<file path="config.mk">
export PLATFORM = ihp-sg13g2
export DESIGN_NAME = song_reader_flat
export DESIGN_NICKNAME = d
export VERILOG_FILES = /design/src/rtl/song_reader_if.sv /design/src/rtl/song_reader.sv /design/src/flat_wrapper.sv
export SDC_FILE = /design/constraint.sdc
export NUM_CORES = 1
export LEC_CHECK = 0
export BUFFER_PORTS_ARGS = -buffer_cell sg13g2_buf_1
export CORE_ASPECT_RATIO = 0.8
export CORE_MARGIN = 20
export CORE_UTILIZATION = 47
export DETAILED_ROUTE_END_ITERATION = 12
export GPL_TIMING_DRIVEN = 0
export PLACE_DENSITY = 0.77
export SLEW_MARGIN = 20
export SYNTH_ARGS = -nofsm -noshare
export SYNTH_HDL_FRONTEND = slang
export SYNTH_SLANG_ARGS = --single-unit
export TNS_END_PERCENT = 100
</file>
<file path="constraint.sdc">
create_clock -name clk -period 1.3 [get_ports clk]
set_clock_uncertainty 0.15 [all_clocks]
set_input_delay 0.13 -clock clk [delete_from_list [all_inputs] [get_ports clk]]
set_output_delay 0.13 -clock clk [all_outputs]
set_load 0.02 [all_outputs]
</file>
<file path="src/rtl/song_reader_if.sv">
// Bundle of the play controls, song ROM port and note-player load/done
// handshake seen by song_reader. The master side is the sequencer.
interface song_reader_if #(
    parameter int SONG_BITS     = 2,
    parameter int NOTE_IDX_BITS = 5
);
    logic                               play;
    logic [SONG_BITS-1:0]               song;
    logic                               note_done;
    logic [SONG_BITS+NOTE_IDX_BITS-1:0] rom_addr;
    logic [11:0]                        rom_data;
    logic [5:0]                         note;
    logic [5:0]                         duration;
    logic                               new_note;
    logic                               song_done;

    modport master (
        input  play, song, note_done, rom_data,
        output rom_addr, note, duration, new_note, song_done
    );

    modport slave (
        output play, song, note_done, rom_data,
        input  rom_addr, note, duration, new_note, song_done
    );
endinterface

</file>
<file path="src/rtl/song_reader.sv">
// Walks the selected song in the song ROM and hands each note to the note
// player with a one-cycle new_note strobe, waiting for note_done in between.
module song_reader #(
    parameter int SONG_BITS     = 2,
    parameter int NOTE_IDX_BITS = 5
) (
    input  logic          clk,
    input  logic          reset,
    song_reader_if.master bus
);
    typedef enum logic [2:0] {
        IDLE,
        FETCH,
        DATA,
        WAIT,
        END,
        HALT
    } state_t;

    localparam logic [NOTE_IDX_BITS-1:0] LAST_IDX = '1;

    state_t                   state_reg, state_next;
    logic [NOTE_IDX_BITS-1:0] note_index_reg, note_index_next;
    logic [SONG_BITS-1:0]     song_q_reg, song_q_next;
    logic [5:0]               note_reg, note_next;
    logic [5:0]               duration_reg, duration_next;
    logic                     new_note_reg, new_note_next;
    logic                     song_done_reg, song_done_next;

    always_ff @(posedge clk or negedge reset) begin
        if (!reset) begin
            state_reg      <= IDLE;
            note_index_reg <= '0;
            song_q_reg     <= '0;
            note_reg       <= '0;
            duration_reg   <= '0;
            new_note_reg   <= 1'b0;
            song_done_reg  <= 1'b0;
        end else begin
            state_reg      <= state_next;
            note_index_reg <= note_index_next;
            song_q_reg     <= song_q_next;
            note_reg       <= note_next;
            duration_reg   <= duration_next;
            new_note_reg   <= new_note_next;
            song_done_reg  <= song_done_next;
        end
    end

    always_comb begin
        state_next      = state_reg;
        note_index_next = note_index_reg;
        song_q_next     = song_q_reg;
        note_next       = note_reg;
        duration_next   = duration_reg;
        new_note_next   = 1'b0;
        song_done_next  = 1'b0;

        // A new song selection abandons the current one silently; song_q is
        // picked up again once back in IDLE.
        if (state_reg != IDLE && bus.song != song_q_reg) begin
            state_next      = IDLE;
            note_index_next = '0;
        end else begin
            case (state_reg)
                IDLE: begin
                    song_q_next = bus.song;
                    if (bus.play) state_next = FETCH;
                end
                FETCH: begin
                    if (bus.play) state_next = DATA;
                end
                DATA: begin
                    if (bus.play) begin
                        if (bus.rom_data[5:0] == 6'd0) begin
                            state_next     = END;
                            song_done_next = 1'b1;
                        end else begin
                            note_next     = bus.rom_data[11:6];
                            duration_next = bus.rom_data[5:0];
                            new_note_next = 1'b1;
                            state_next    = WAIT;
                        end
                    end
                end
                WAIT: begin
                    if (bus.note_done) begin
                        if (note_index_reg == LAST_IDX) begin
                            state_next     = END;
                            song_done_next = 1'b1;
                        end else begin
                            note_index_next = note_index_reg + 1'b1;
                            state_next      = FETCH;
                        end
                    end
                end
                END: begin
                    note_index_next = '0;
                    state_next      = HALT;
                end
                HALT: begin
                    // Require play to drop so a held play does not loop the song.
                    if (!bus.play) state_next = IDLE;
                end
                default: state_next = IDLE;
            endcase
        end
    end

    assign bus.rom_addr  = {song_q_reg, note_index_reg};
    assign bus.note      = note_reg;
    assign bus.duration  = duration_reg;
    assign bus.new_note  = new_note_reg;
    assign bus.song_done = song_done_reg;
endmodule

</file>
<file path="src/flat_wrapper.sv">
// flat-port wrapper written by rule: the top's interface ports become plain ports
module song_reader_flat 
#(
    parameter int SONG_BITS     = 2,
    parameter int NOTE_IDX_BITS = 5
)
  (clk, reset, bus_play, bus_song, bus_note_done, bus_rom_data, bus_rom_addr, bus_note, bus_duration, bus_new_note, bus_song_done);
  song_reader_if #(.SONG_BITS(SONG_BITS), .NOTE_IDX_BITS(NOTE_IDX_BITS)) bus_i ();
  input  logic clk;
  input  logic reset;
  input wire logic [$bits(bus_i.play)-1:0] bus_play;
  input wire logic [$bits(bus_i.song)-1:0] bus_song;
  input wire logic [$bits(bus_i.note_done)-1:0] bus_note_done;
  input wire logic [$bits(bus_i.rom_data)-1:0] bus_rom_data;
  output wire logic [$bits(bus_i.rom_addr)-1:0] bus_rom_addr;
  output wire logic [$bits(bus_i.note)-1:0] bus_note;
  output wire logic [$bits(bus_i.duration)-1:0] bus_duration;
  output wire logic [$bits(bus_i.new_note)-1:0] bus_new_note;
  output wire logic [$bits(bus_i.song_done)-1:0] bus_song_done;
  assign bus_i.play = bus_play;
  assign bus_i.song = bus_song;
  assign bus_i.note_done = bus_note_done;
  assign bus_i.rom_data = bus_rom_data;
  assign bus_rom_addr = bus_i.rom_addr;
  assign bus_note = bus_i.note;
  assign bus_duration = bus_i.duration;
  assign bus_new_note = bus_i.new_note;
  assign bus_song_done = bus_i.song_done;
  song_reader #(.SONG_BITS(SONG_BITS), .NOTE_IDX_BITS(NOTE_IDX_BITS)) u_core (.clk(clk), .reset(reset), .bus(bus_i));
endmodule
</file>
==> results of run 1 <==
kinds of logic after synthesis:
family | count (synthesis) | synth area share [%]
AND/OR/NAND/NOR | 41 | 16.8
AO/OA/AOI/OAI | 25 | 11.6
flip-flops | 24 | 51.7
multiplexers | 14 | 11.4
buffers and inverters | 11 | 6.62
XOR/XNOR | 3 | 1.91
final timing paths:
check                                               to            startpoint  slack [ns]  depth (start not counted)
max in group asynchronous       u_core.bus.duration[1]                 reset        0.57                          3
min in group asynchronous         u_core.song_q_reg[1]                 reset        0.11                          2
worst max-delay path            u_core.bus.duration[0]  u_core.song_q_reg[1]       -0.12                          9
worst max register to register  u_core.bus.duration[0]  u_core.song_q_reg[1]       -0.12                          9
worst min-delay path            u_core.bus.duration[4]       bus_rom_data[4]       0.004                          2
worst min register to register     u_core.state_reg[1]   u_core.state_reg[2]        0.16                          1
worst register-to-register path: stages, from the launching register on:
cell	delay, ns
dfrbpq_2	0.20
xor2_1	0.13
nor2_2	0.09
nand2_2	0.06
buf_1	0.08
or4_1	0.21
buf_8	0.10
buf_16	0.07
buf_16	0.07
mux2_1	0.13
metal layers:
layer / GRT usage [%] / wire length, um
Metal5: 0 / 0
Metal2: 17.2 / 3090
Metal3: 8.20 / 2110
Metal4: 0.194 / 141
cell usage after synthesis:
library cell,number,area [um^2]
buf_4,1,14.5
buf_8,2,47.2
or2_1,1,9.07
mux2_1,11,200
xor2_1,3,43.5
a22oi_1,2,21.7
a21oi_1,4,36.3
nand3b_1,1,12.7
buf_16,1,45.4
dfrbpq_1,24,1180
a221oi_1,2,29.0
inv_1,5,27.2
o21ai_1,11,99.8
a21o_1,6,76.2
nor2_2,1,10.9
and3_1,1,12.7
nor4_1,1,10.9
nor3_2,1,16.3
nor2_1,7,50.8
nand2_1,7,50.8
nand2_2,1,10.9
inv_2,1,7.26
or2_2,1,10.9
or4_1,2,29.0
nor2b_1,1,9.07
nand2b_1,2,18.1
nand4_1,2,21.8
nand3_1,1,9.07
nor3_1,6,54.4
and2_1,5,45.4
mux2_2,3,59.9
buf_2,1,9.07
report_power, final:
part           switching [uW]  internal (uW)
logic                     320            262
clock network             163            142
registers                54.0           1160
layout make-up:
type / count / area share [%]
plain buffers: 3 / 2.47
clock buffers: 5 / 2.30
inverters: 6 / 1.26
multi-input cells: 83 / 30.7
flip-flops and latches: 24 / 37.5
repair buffers: 81 / 25.8
repair_timing:
item	4_1_cts	5_1_grt
setup buffers	17	11
gates resized for setup	21	6
pin swaps	9	5
endpoints found under the setup margin	18	21
hold buffers	9	2
endpoints found under the hold margin	9	2
stage by stage:
step | utilization (%) | hold slack [ns]
after global placement | 58.2 | 0.157
after floorplan | - | 0.0770
after global routing | 72.1 | 0.00119
after CTS | 69.8 | 0.00168
final | 72.1 | 0.00359
after detailed placement | 59.4 | 0.160
==> flow_summary.ini, run 1 <==
[worst_setup_path]
crit_arrival_ns = 1.34
startpoint_type = register
cp_cell_sequence = xor2_1 > nor2_2 > nand2_2 > buf_1 > or4_1 > buf_8 > buf_16 > buf_16 > mux2_1
crit_top_cell = buf_16
crit_required_ns = 1.22
max_stage_delay_ns = 0.21
crit_family = simple AND/OR/NAND/NOR gates
crit_path_max_fanout = 8
cp-end-kind = register
path_buf_inv = 4
worst_path_max_delay_cell = or4_1
crit_type = reg -> reg

[die]
start_util_pct = 51.9
core_mm2 = 0.00438
fp.dieH_um = 102
die_w_um = 118
tapCellCount = 0
num_io_pins = 39
num_rows = 15
dieArea_mm2 = 0.0120

[timing]
fin_crit_sh_pct = 109
setup_violations = 14
drv_fanout = 0
final-hold-violation-count = 0
max_slew.worst_pin.slew_ns = 0.241
rsz0062_at_grt = yes
period_minus_slack_ns = 1.42
drv_slew = 0
relSlewSlack_pct = 90.4
worst_slack_ns = -0.121
fin_tns_setup_ns = -1.24
fmax_mhz = 704

[cells_and_area]
layout_commonest_cell = buf_1
drive_above_1_share_pct = 16.8
instances_no_fill = 202
num-nets-final = 222
areaGrowthSynthToFinish_pct = 38.9
multiInputGateArea_um2 = 969
final_cell_mix = buf_1, dfrbpq_1, o21ai_1, mux2_1, dlygate4sd3_1
fillers = 185
seqCellArea_mm2 = 0.00118
diodes = 0
fin_area_mm2 = 0.00316

[clock_network]
cts-root-buf = buf_4
clk_path_buf_depth = 2
cts_max_level = 2
cts_tree = built
clk_pin_slew_ns = 0.05
clk_latency_ns = 0.19
cts.sinks = 24
cts_buffers = 5

[logic_synthesis]
synth_area_mm2 = 0.00228
yosysWarnings = 1
yosys.cell_types.count = 32
synth.avg_cell_area_um2 = 19.3
synth-seq-cells = 24
yosysSeqAreaShare_pct = 51.7
netlist_instances = 118
syn_nets = 136

[power]
p_leak_uw = 0.102
p_per_area_mw_per_mm2 = 664
p_total_uw = 2100
irDropWorstVdd_mv = 2.65

[global_route]
grt_pass1_vias = 1200
grt_max_degree = 9
antenna_found_initial = 0
grt_first_pass_wirelength_mm = 8.19
overflow = 0
grtUsageTotal_pct = 6.11

[placed_design]
dp.cells = 163
dp_hpwl_mm = 3.72
globalplace.congestion = 0.509
place_ws_ns = -0.441
dpl-instance-area_mm2 = 0.00260
io_buffers = 38

[drt]
dr.pass1.iters = 4
routed-via-count = 1196
drt_iter0_drc = 92
drc = 0
drt-total-wl_mm = 5.34
via_per_inst = 5.92
wl_per_cell_um = 26.4
drtAntennaViolNets = 0

[outcome]
failed_checks = setup timing
status = finished with violations

[worst_hold_path]
hold_path_class = in -> reg

[job]
maxCapViolations = 0
No activity file was read; power rests on OpenSTA's default activity.
==> inputs of run 2 (changes only) <==
--- a/config.mk
+++ b/config.mk
@@ -11,7 +11,7 @@
 export CORE_UTILIZATION = 47
 export DETAILED_ROUTE_END_ITERATION = 12
 export GPL_TIMING_DRIVEN = 0
-export PLACE_DENSITY = 0.77
+export PLACE_DENSITY_LB_ADDON = 0.12
 export SLEW_MARGIN = 20
 export SYNTH_ARGS = -nofsm -noshare
 export SYNTH_HDL_FRONTEND = slang
==> run 2 against run 1 <==
  * The run now ends clean
  * Cell count fell by 0.99%
  * Count of clock-buffer cells in the layout unchanged
  * Power decreased by 0.20%
  * Core utilization rose by 0.37 points
  * Via count is the same
  * Sequential power about the same
  * Maximum frequency rose by 11%
  * First-iteration DRC count fell by 34%
  * Global-route usage decreased by 0.19 points
  * Setup slack better by 0.14 ns
  * Design area increased by 0.52%
  * Largest power group unchanged
==> flow_summary.ini, run 2 (synthesis gave the netlist of run 1 again) <==
[drt]
dr.pass1.iters = 4
wl_per_cell_um = 24.9
via_per_inst = 5.98
drc = 0
drtAntennaViolNets = 0
drt-total-wl_mm = 4.99
routed-via-count = 1196
drt_iter0_drc = 61

[die]
tapCellCount = 0
die_w_um = 118
start_util_pct = 51.9
fp.dieH_um = 102
num_rows = 15
core_mm2 = 0.00438
dieArea_mm2 = 0.0120
num_io_pins = 39

[placed_design]
globalplace.congestion = 0.503
io_buffers = 38
dp_hpwl_mm = 3.50

[worst_setup_path]
worst_path_max_delay_cell = dfrbpq_2
crit_path_max_fanout = 8
cp_cell_sequence = buf_16 > nand3b_1 > a21o_1 > a221oi_1 > buf_2 > o21ai_1 > a21o_1
crit_required_ns = 1.23
r2r_cells = 7
max_stage_delay_ns = 0.21
crit_top_cell = a21o_1
startpoint_type = register
crit_type = reg -> reg
crit_arrival_ns = 1.21
cp-end-kind = register

[clock_network]
clk_pin_slew_ns = 0.04
cts-root-buf = buf_4
clk_latency_ns = 0.19
cts.sinks = 24
cts_buffers = 5
clk_path_buf_depth = 2
cts_max_level = 2
cts_tree = built

[global_route]
antenna_found_initial = 0
grt_first_pass_wirelength_mm = 7.88
grt_pass1_vias = 1195
grt_max_degree = 9
overflow = 0
grtUsageTotal_pct = 5.92

[cells_and_area]
drive_above_1_share_pct = 20.0
layout_commonest_cell = buf_1
fillers = 197
multiInputGateArea_um2 = 998
diodes = 0
final_core_util_pct = 72.5
final_cell_mix = buf_1, dfrbpq_1, dlygate4sd3_1
num-nets-final = 220
seqCellArea_mm2 = 0.00119
areaGrowthSynthToFinish_pct = 39.6

[power]
p_per_area_mw_per_mm2 = 659
irDropWorstVdd_mv = 5.24
p_leak_uw = 0.0987
p_total_uw = 2090

[outcome]
status = completed

[timing]
fin_crit_sh_pct = 98.4
period_minus_slack_ns = 1.28
setup_violations = 0
final-hold-violation-count = 0
drv_slew = 0
fmax_mhz = 782
drv_fanout = 0
rsz0062_at_grt = yes
relSlewSlack_pct = 89.9
max_slew.worst_pin.slew_ns = 0.252

[job]
maxCapViolations = 0

[worst_hold_path]
hold_path_class = in -> reg
whs_path_depth = 2
==> run 2: power by group <==
group / switching, uW / internal (uW)
logic: 317 / 276
registers: 52.9 / 1160
clock network: 148 / 142
total: 518 / 1580
==> run 2: metrics by stage <==
| step | TNS (ns) | hold WS, ns | std cells | area, um^2 | worst slack (ns) |
|---|---|---|---|---|---|
| 4_1_cts | 0 | 0.00468 | 198 | 3080 | 0.00225 |
| 3_3_place_gp | -0.480 | 0.157 | 156 | 2550 | -0.0441 |
| 3_5_place_dp | -4.66 | 0.162 | 163 | 2600 | -0.409 |
| 2_1_floorplan | 0 | 0.0770 | 118 | 2280 | 0.0184 |
| 5_1_grt | -0.269 | 0.00637 | 200 | 3180 | -0.0289 |
| 6_report | 0 | 0.0105 | 200 | 3180 | 0.0209 |
==> run 2: layout make-up <==
type                            count  share of cell area [%]
Buffer                              2                    1.03
Clock buffer                        5                    2.28
Inverter                            6                    1.26
Multi-Input combinational cell     83                    31.4
Sequential cell                    24                    37.4
Timing Repair Buffer               80                    26.7
==> run 2: final timing paths <==
kind | from | end | slack (ns)
setup / recovery | u_core.state_reg[2] | u_core.note_index_reg[2] | 0.02
hold / removal | bus_song[1] | u_core.song_q_reg[1] | 0.01
setup reg to reg | u_core.state_reg[2] | u_core.note_index_reg[2] | 0.02
hold reg to reg | u_core.state_reg[2] | u_core.state_reg[1] | 0.16
max in group asynchronous | reset | u_core.bus.note[1] | 0.56
min in group asynchronous | reset | u_core.note_index_reg[1] | 0.12
==> run 2: layer usage <==
metal   track usage, %  wire length [um]  share of wire [%]  vias up
Metal2            15.9              2730                 55      561
Metal4           0.194               185                3.7        0
Metal1               -                 -                  -      601
Metal5               0                 0                  0        -
Metal3            8.55              2070                 41       34
==> run 2: critical path, delay by kind of cell, from the launching register on <==
family	cells	cell delay, ns
flip-flops	1	0.21
AO/OA/AOI/OAI	4	0.48
buffers and inverters	2	0.23
AND/OR/NAND/NOR	1	0.10
==> run 2: timing repair <==
action | CTS | global route
hold buffers | 12 | 0
gates resized for setup | 19 | 16
endpoints found under the setup margin | 18 | 18
pin swaps | 6 | 9
setup buffers | 21 | 8
endpoints found under the hold margin | 12 | 0
==> inputs of run 3 (changes only) <==
--- a/config.mk
+++ b/config.mk
@@ -7,8 +7,9 @@
 export LEC_CHECK = 0
 export BUFFER_PORTS_ARGS = -buffer_cell sg13g2_buf_1
 export CORE_ASPECT_RATIO = 0.8
-export CORE_MARGIN = 20
+export CORE_MARGIN = 25
 export CORE_UTILIZATION = 47
+export CTS_CLUSTER_DIAMETER = 50
 export DETAILED_ROUTE_END_ITERATION = 12
 export GPL_TIMING_DRIVEN = 0
 export PLACE_DENSITY_LB_ADDON = 0.12
==> run 3 against run 2 <==
  * The run now ends with setup timing unresolved
  * Flip-flop and latch count did not move
  * Combinational power fell by 4.2%
  * Maximum frequency fell by 3.2%
  * Power fell by 1.2%
  * Via count fell by 7.4%
  * Register-to-register slack got worse by 0.04 ns
  * Count of clock-buffer cells in the layout did not move
  * Setup slack got worse by 0.042 ns
  * Non-clock buffer count fell by 9
  * Sequential share of layout area rose by 1.7 points
  * Cell count fell by 4.5%
  * Core utilization fell by 7.7 points
  * Critical endpoint is now u_core.bus.duration[5]
  * Largest cell class unchanged
==> flow_summary.ini, run 3 (synthesis gave the netlist of run 1 again) <==
[power]
p_per_area_mw_per_mm2 = 683
p_int_uw = 1560
pwr-share-seq_pct = 58.5
share_comb_of_total_power_pct = 27.4
clkPwrFrac_pct = 14.1
irDropWorstVdd_mv = 2.81
p_leak_uw = 0.127
switchingPower_uw = 508
switching_share_pct = 24.5
p_total_uw = 2070

[die]
core_mm2 = 0.00467
num_io_pins = 39
start_util_pct = 48.7
die_w_um = 128
tapCellCount = 0
num_rows = 16
fp.dieH_um = 112
dieArea_mm2 = 0.0143

[worst_hold_path]
hold_path_class = in -> reg
whs_path_depth = 2

[drt]
wl_per_cell_um = 25.5
drtAntennaViolNets = 0
routed-via-count = 1107
drc = 0
metal4WireLength_um = 65
via_per_inst = 5.80
drt-total-wl_mm = 4.87
drt_iter0_drc = 65
metal2Wirelength_mm = 2.69
metal3WireLength_mm = 2.11
dr.pass1.iters = 6

[global_route]
antenna_found_initial = 0
overflow = 0
grt_pass1_vias = 1208
grt_max_degree = 9
grtUsageTotal_pct = 4.87
grt_first_pass_wirelength_mm = 7.79

[timing]
hold_slack_ns = 0.00680
final-hold-violation-count = 0
max_slew.worst_pin.slew_ns = 0.223
fin_tns_setup_ns = -0.107
relSlewSlack_pct = 91.1
worst_slack_ns = -0.0215
fmax_mhz = 757
drv_slew = 0
drv_fanout = 0
period_minus_slack_ns = 1.32
rsz0062_at_grt = yes
setup_violations = 8
fin_crit_sh_pct = 102

[worst_setup_path]
cp.depth = 8
crit_type = reg -> reg
worst_path_max_delay_cell = or4_1
max_stage_delay_ns = 0.21
crit_arrival_ns = 1.24
reg2reg_slack_ns = -0.02
crit_required_ns = 1.22
crit_path_max_fanout = 8
startpoint_type = register
cp_cell_sequence = xor2_1 > nor2_2 > nand2_2 > or4_1 > buf_8 > buf_16 > buf_16 > mux2_1
r2r_cells = 8
cp-end-kind = register
path_buf_inv = 3
crit_family = simple AND/OR/NAND/NOR gates
crit_top_cell = buf_16

[clock_network]
clk_latency_ns = 0.19
cts.sinks = 24
clk_pin_slew_ns = 0.05
cts_tree = built
cts_max_level = 2
cts_buffers = 5
cts-root-buf = buf_4
clk_path_buf_depth = 2

[cells_and_area]
final_core_util_pct = 64.8
drive_above_1_share_pct = 17.3
areaGrowthSynthToFinish_pct = 33.1
num-nets-final = 211
layout_commonest_cell = buf_1
fin_area_mm2 = 0.00303
final_cell_mix = buf_1, dfrbpq_1, o21ai_1, mux2_1, dlygate4sd3_1
fillers = 213
diodes = 0

[placed_design]
dp_hpwl_mm = 3.77
dpl-instance-area_mm2 = 0.00260
globalplace.congestion = 0.521
io_buffers = 38

[outcome]
failed_checks = setup timing
status = finished with violations

[job]
maxCapViolations = 0
==> run 3: changes by cell type in the layout (fill, tap and decap cells not counted), sizes merged <==
cell / delta
dlygate4sd3: -3
buf: -6
==> run 3: area by class of cell <==
type	instances	area [um^2]	share of cell area, %
plain buffers	3	78.0	2.58
clock buffers	5	72.6	2.40
inverters	6	39.9	1.32
multi-input cells	83	963	31.8
flip-flops and latches	24	1180	39.1
repair buffers	70	691	22.8
==> run 3: power by group through the flow <==
stage,Clock [uW],Sequential (uW),Combinational (uW)
after floorplan,0,1260,257
after global placement,0,1210,442
after detailed placement,0,1220,453
after CTS,296,1210,549
after global routing,321,1220,621
final,293,1210,567
==> run 3: worst reg2reg max path: cells and delay by family, from the launching register on <==
family,cells,stage delay (ns)
AND/OR/NAND/NOR,3,0.37
buffers and inverters,3,0.23
multiplexers,1,0.13
XOR/XNOR,1,0.13
flip-flops,1,0.19
==> run 3: layer usage <==
layer	vias to the layer above	part of all wire, %	global-route usage [%]
Metal4	0	1.3	0
Metal1	584	-	-
Metal3	12	43	7.80
Metal2	511	55	12.2
Metal5	-	0	0
==> run 3: path summary, 6_finish.rpt <==
path | start | to
min in group asynchronous | reset | u_core.song_q_reg[1]
hold / removal | bus_rom_data[7] | u_core.bus.note[1]
max in group asynchronous | reset | u_core.bus.note[4]
setup / recovery | u_core.song_q_reg[0] | u_core.bus.duration[5]
setup reg to reg | u_core.song_q_reg[0] | u_core.bus.duration[5]
hold reg to reg | u_core.state_reg[2] | u_core.state_reg[1]
==> run 3: repair_timing <==
action / in CTS / in global routing
setup endpoints to repair: 18 / 19
setup buffers: 14 / 2
gates resized for setup: 19 / 6
hold endpoints to repair: 8 / 1
pin swaps: 8 / 8
hold buffers: 8 / 1
==> run 3: through the flow <==
stage	setup slack, ns	cells
floorplan	0.0184	118
global route	-0.0640	191
finish	-0.0215	191
CTS	-0.0336	189
global placement	-0.0390	156
detailed placement	-0.413	163
